<file path="config.mk">
export PLATFORM = ihp-sg13g2
export DESIGN_NAME = kldiv_batch_sched
export DESIGN_NICKNAME = d
export VERILOG_FILES = /design/src/rtl/kldiv_batch_sched.sv
export SDC_FILE = /design/constraint.sdc
export NUM_CORES = 1
export LEC_CHECK = 0
export BUFFER_PORTS_ARGS = -buffer_cell sg13g2_buf_2
export CAP_MARGIN = 30
export CORE_AREA = 18 18 198 201
export DETAILED_ROUTE_END_ITERATION = 6
export DIE_AREA = 0 0 216 219
export PLACE_DENSITY_LB_ADDON = 0.2
export SLEW_MARGIN = 20
export SYNTH_ARGS = -nofsm -noshare
export SYNTH_HDL_FRONTEND = slang
export SYNTH_SLANG_ARGS = --single-unit
</file>
<file path="constraint.sdc">
create_clock -name clk -period 5.3 [get_ports clk]
set_input_delay 0.795 -clock clk [delete_from_list [all_inputs] [get_ports clk]]
set_output_delay 0.795 -clock clk [all_outputs]
set_load 0.03 [all_outputs]
</file>
<file path="src/rtl/kldiv_batch_sched.sv">
// Sequences every (row, col) index of a BATCH x DIM pair to the pointwise term unit and sums returned terms into the batchmean loss.
// Latency: one index per cycle at best; done pulses two cycles after the last result is accepted.
// Backpressure: iss_valid holds with a stable index until iss_ready; at most MAX_OUT requests are outstanding (credit counter).
module kldiv_batch_sched #(
    parameter int DIM     = 16,
    parameter int BATCH   = 4,
    parameter int IDX_W   = 8,
    parameter int DATA_W  = 32,
    parameter int ACC_W   = 48,
    parameter int MAX_OUT = 4
) (
    input  logic              clk,
    input  logic              rst_n,
    input  logic              start,
    output logic              busy,
    output logic              done,
    output logic [DATA_W-1:0] loss,
    output logic              err,
    output logic              iss_valid,
    input  logic              iss_ready,
    output logic [IDX_W-1:0]  iss_idx,
    input  logic              res_valid,
    input  logic [DATA_W-1:0] res_data
);

    localparam int TOTAL  = DIM * BATCH;
    localparam int SHIFT  = $clog2(BATCH);
    localparam int CNT_W  = IDX_W + 1;
    localparam int CRED_W = $clog2(MAX_OUT + 1);

    typedef enum logic [2:0] {
        S_IDLE,
        S_RUN,
        S_DRAIN,
        S_FINAL,
        S_DONE
    } state_t;

    state_t                   state;
    state_t                   state_nxt;
    logic [CNT_W-1:0]         iss_cnt;
    logic [CNT_W-1:0]         res_cnt;
    logic [CRED_W-1:0]        credits;
    logic signed [ACC_W-1:0]  acc;
    logic signed [ACC_W-1:0]  acc_shr;
    logic [DATA_W-1:0]        loss_sat;
    logic                     start_acc;
    logic                     issue_fire;
    logic                     res_acc;
    logic                     res_spur;
    logic                     last_res;

    always_ff @(posedge clk or negedge rst_n) begin
        if (!rst_n) begin
            state <= S_IDLE;
        end else begin
            state <= state_nxt;
        end
    end

    always_comb begin
        state_nxt  = state;
        busy       = (state != S_IDLE);
        done       = (state == S_DONE);
        iss_valid  = 1'b0;
        iss_idx    = '0;
        start_acc  = 1'b0;
        issue_fire = 1'b0;
        // Results only count while a request is outstanding; anything else is a protocol error.
        res_acc    = res_valid && (credits != '0) && ((state == S_RUN) || (state == S_DRAIN));
        res_spur   = res_valid && !res_acc;
        last_res   = res_acc && (res_cnt == CNT_W'(TOTAL - 1));
        case (state)
            S_IDLE: begin
                if (start) begin
                    start_acc = 1'b1;
                    state_nxt = S_RUN;
                end
            end
            S_RUN: begin
                iss_valid  = (credits < CRED_W'(MAX_OUT));
                iss_idx    = iss_cnt[IDX_W-1:0];
                issue_fire = iss_valid && iss_ready;
                if (last_res) begin
                    state_nxt = S_FINAL;
                end else if (issue_fire && (iss_cnt == CNT_W'(TOTAL - 1))) begin
                    state_nxt = S_DRAIN;
                end
            end
            S_DRAIN: begin
                if (last_res) begin
                    state_nxt = S_FINAL;
                end
            end
            S_FINAL: state_nxt = S_DONE;
            S_DONE:  state_nxt = S_IDLE;
            default: state_nxt = S_IDLE;
        endcase
    end

    // Divide by BATCH, then clamp anything outside the DATA_W signed range.
    assign acc_shr = acc >>> SHIFT;

    always_comb begin
        loss_sat = acc_shr[DATA_W-1:0];
        if (!((&acc_shr[ACC_W-1:DATA_W-1]) || (~|acc_shr[ACC_W-1:DATA_W-1]))) begin
            loss_sat = acc_shr[ACC_W-1] ? {1'b1, {(DATA_W-1){1'b0}}}
                                        : {1'b0, {(DATA_W-1){1'b1}}};
        end
    end

    always_ff @(posedge clk or negedge rst_n) begin
        if (!rst_n) begin
            iss_cnt <= '0;
            res_cnt <= '0;
            credits <= '0;
            acc     <= '0;
            loss    <= '0;
            err     <= 1'b0;
        end else begin
            if (start_acc) begin
                iss_cnt <= '0;
                res_cnt <= '0;
                credits <= '0;
                acc     <= '0;
                err     <= 1'b0;
            end else begin
                if (issue_fire) begin
                    iss_cnt <= iss_cnt + 1'b1;
                end
                if (res_acc) begin
                    acc     <= acc + {{(ACC_W-DATA_W){res_data[DATA_W-1]}}, res_data};
                    res_cnt <= res_cnt + 1'b1;
                end
                credits <= credits + {{(CRED_W-1){1'b0}}, issue_fire}
                                   - {{(CRED_W-1){1'b0}}, res_acc};
            end
            if (state == S_FINAL) begin
                loss <= loss_sat;
            end
            if (res_spur) begin
                err <= 1'b1;
            end
        end
    end

endmodule
</file>
==> results.cfg <==
[run_status]
run_status = finished with violations
violations = fanout limit

[floorplanning]
core-area_sq_um = 32600
die_y_um = 219
tapCellCount = 0
die_area_sq_um = 47300
rows = 48
io_pins = 81
start_util_pct = 44.3
die_w_um = 216

[global_routing]
antenna_found_initial = 0
grt-ovfl-total = 0
grt_pass1_wl_um = 46900
grt_max_degree = 17
grt_pass1_vias = 7421
grt_use_total_pct = 8.23

[sta]
fanout_violations = 1
finalHoldViolations = 0
finalSetupViolCount = 0
fin_crit_sh_pct = 53.7
worst_pin_slew_ns = 0.392
period_minus_slack_ns = 2.84
maxSlewViolCount = 0
fin_ws_ns = 2.46
slew-limit-headroom_pct = 84.4
finalClockSkew_ns = 0.0170
finalSetupTns_ns = 0
fmax_ghz = 0.352
rsz0062_at_grt = no
holdWs_ns = 0.280

[pwr]
power_density_nw_per_um2 = 238
p_leak_uw = 1.13
peakVddDrop_mv = 2.49
total_power_uw = 3680

[clocking]
cts.clk_slew.worst_paths_ns = 0.03
cts_root_buffer = buf_8
cts_hold_buf = 0
clockBufferDepth = 2
cts_setup_buffers = 0
clock_latency_ns = 0.31
cts_buffers = 17
cts_tree = built
cts_sinks = 105
post_cts.resized_instances = 0
cts-htree-levels = 4

[critical_path]
rrSetupSlack_ns = 2.67
worstSetupStartpointType = primary input
critPathCapture = acc[44]
r2r_start = acc[14]
worstSetupPathType = in -> reg
worst_ep_required_time_ns = 5.50
end_kind = register
cp-startpoint = res_data[14]
rr_worst_depth = 14
critical_path_peak_fanout = 7
worstPathArrival_ns = 3.04
timing.rr.end = acc[44]

[placed_design]
post-place-ws_ns = 2.15
io_buffers = 80
dp.final_hpwl_um = 23000
gp_congestion = 0.494
placedCellCount = 1122

[detailed_routing]
wl_per_cell_um = 25.5
antenna_left = 0
drt_iter0_drc = 389
wirelength_um = 29200
drt-vias-per-instance = 6.42
dr.pass1.iters = 5
route.detailed.drc = 0
num_vias = 7362

[layout]
final_nets = 1178
multi_input_area_sq_um = 7920
area_delta_synth_final_pct = 7.46
layout.cells.non_filler = 1146
diodes = 0
drive_gt1_share_pct = 9.60
fillers = 2027
seq_area_sq_um = 5140

[logic_synthesis]
synth.yosys.seq_area_share_pct = 35.7
netlist_instances = 1059
synth-main-ff-cell = dfrbpq_1
synth.avg_cell_area_sq_um = 13.6
yosys_warnings = 1
synthesis.nets = 1096
ys_types = 37
ys_seq_elements = 105
syn_area_sq_um = 14400

[min_path]
hp-class = reg -> reg
worstHoldStart = loss[29]

[flow_run]
max_cap_violations = 0
## area by class of cell
type | instances | share of cell area, %
clock buffers | 17 | 4.84
multi-input cells | 800 | 51.1
repair buffers | 173 | 9.04
inverters | 44 | 1.56
clock inverters | 7 | 0.246
flip-flops and latches | 105 | 33.2
## registers in the layout (all words and copies together), names as in the netlist
signal and flops:
state 3, loss 32, iss_cnt 9, credits 3, err 1, acc 48, res_cnt 9
## cells in the final DEF, fill, tap and decap left out, types with 22 or more instances in the layout
cell type	Yosys	routed
nand2_1	118	118
o21ai_1	115	115
dfrbpq_1	105	105
buf_1	63	93
nor2_1	90	90
a21oi_1	84	84
buf_2	32	80
inv_1	43	50
nor3_1	43	43
nand3_1	41	41
xnor2_1	40	40
xor2_1	32	32
and2_1	31	31
a21o_1	30	30
a22oi_1	22	22
## where the power goes
group          total (uW)  internal [uW]  switching, uW
sequential           1640           1430            202
combinational        1350            544            802
clock                 701            456            244
total                3680           2430           1250
## logic make-up (layout without fill, tap and decap cells)
logic type / Yosys count / after routing / synth area share [%]
multiplexers: 14 / 14 / 1.76
AND/OR/NAND/NOR: 444 / 444 / 27.2
AO/OA/AOI/OAI: 270 / 270 / 18.7
flip-flops: 105 / 105 / 35.7
buffers and inverters: 154 / 241 / 9.39
XOR/XNOR: 72 / 72 / 7.25
## how the worst min path moves through the flow
stage	depth (start not counted)	slack [ns]	end
after detailed placement	2	0.28	loss[7]
after floorplan	2	0.28	acc[46]
after global placement	2	0.27	loss[7]
after CTS	2	0.28	loss[7]
after global routing	2	0.29	loss[29]
final	2	0.28	loss[29]
## worst max-delay path, cell delays in order
cell and delay [ns]:
buf_2 0.09, xnor2_1 0.15, nor3_2 0.07, a221oi_1 0.35, nand2_2 0.11, nor3_2 0.19, o21ai_1 0.16, o21ai_1 0.22
buf_1 0.20, buf_1 0.17, nand3_1 0.11, a22oi_1 0.13, mux2_1 0.18, a21o_1 0.10
## per-stage QoR
stage / util [%] / area [sq um]
3_5_place_dp: 45.1 / 14700
2_1_floorplan: - / 14400
5_1_grt: 47.6 / 15500
6_report: 47.6 / 15500
3_3_place_gp: 45.1 / 14700
4_1_cts: 47.6 / 15500
## synth_stat cells, types with 7 or more instances
master	number	area, sq um
o21ai_1	115	1040
nand3_1	41	372
dfrbpq_1	105	5140
and2_1	31	281
nand2b_1	19	172
nor3_1	43	390
nor4_1	15	163
xor2_1	32	464
nor2_1	90	653
a21o_1	30	381
xnor2_1	40	581
mux2_1	14	254
a22oi_1	22	239
and3_1	16	203
inv_1	43	234
or2_1	10	90.7
nor2b_1	17	154
nand4_1	14	152
a21oi_1	84	762
buf_2	32	290
nand3b_1	8	102
a221oi_1	14	203
and4_1	7	102
nand2_1	118	856
buf_1	63	457
## metal layers
metal   GRT usage, %  wire length, um  up-vias
Metal2          20.6            15400     3364
Metal3          13.1            13100      134
Metal4             0              678        4
Metal1             -                -     3860
Metal5             0               18        -
No activity file was read; power rests on OpenSTA's default activity.
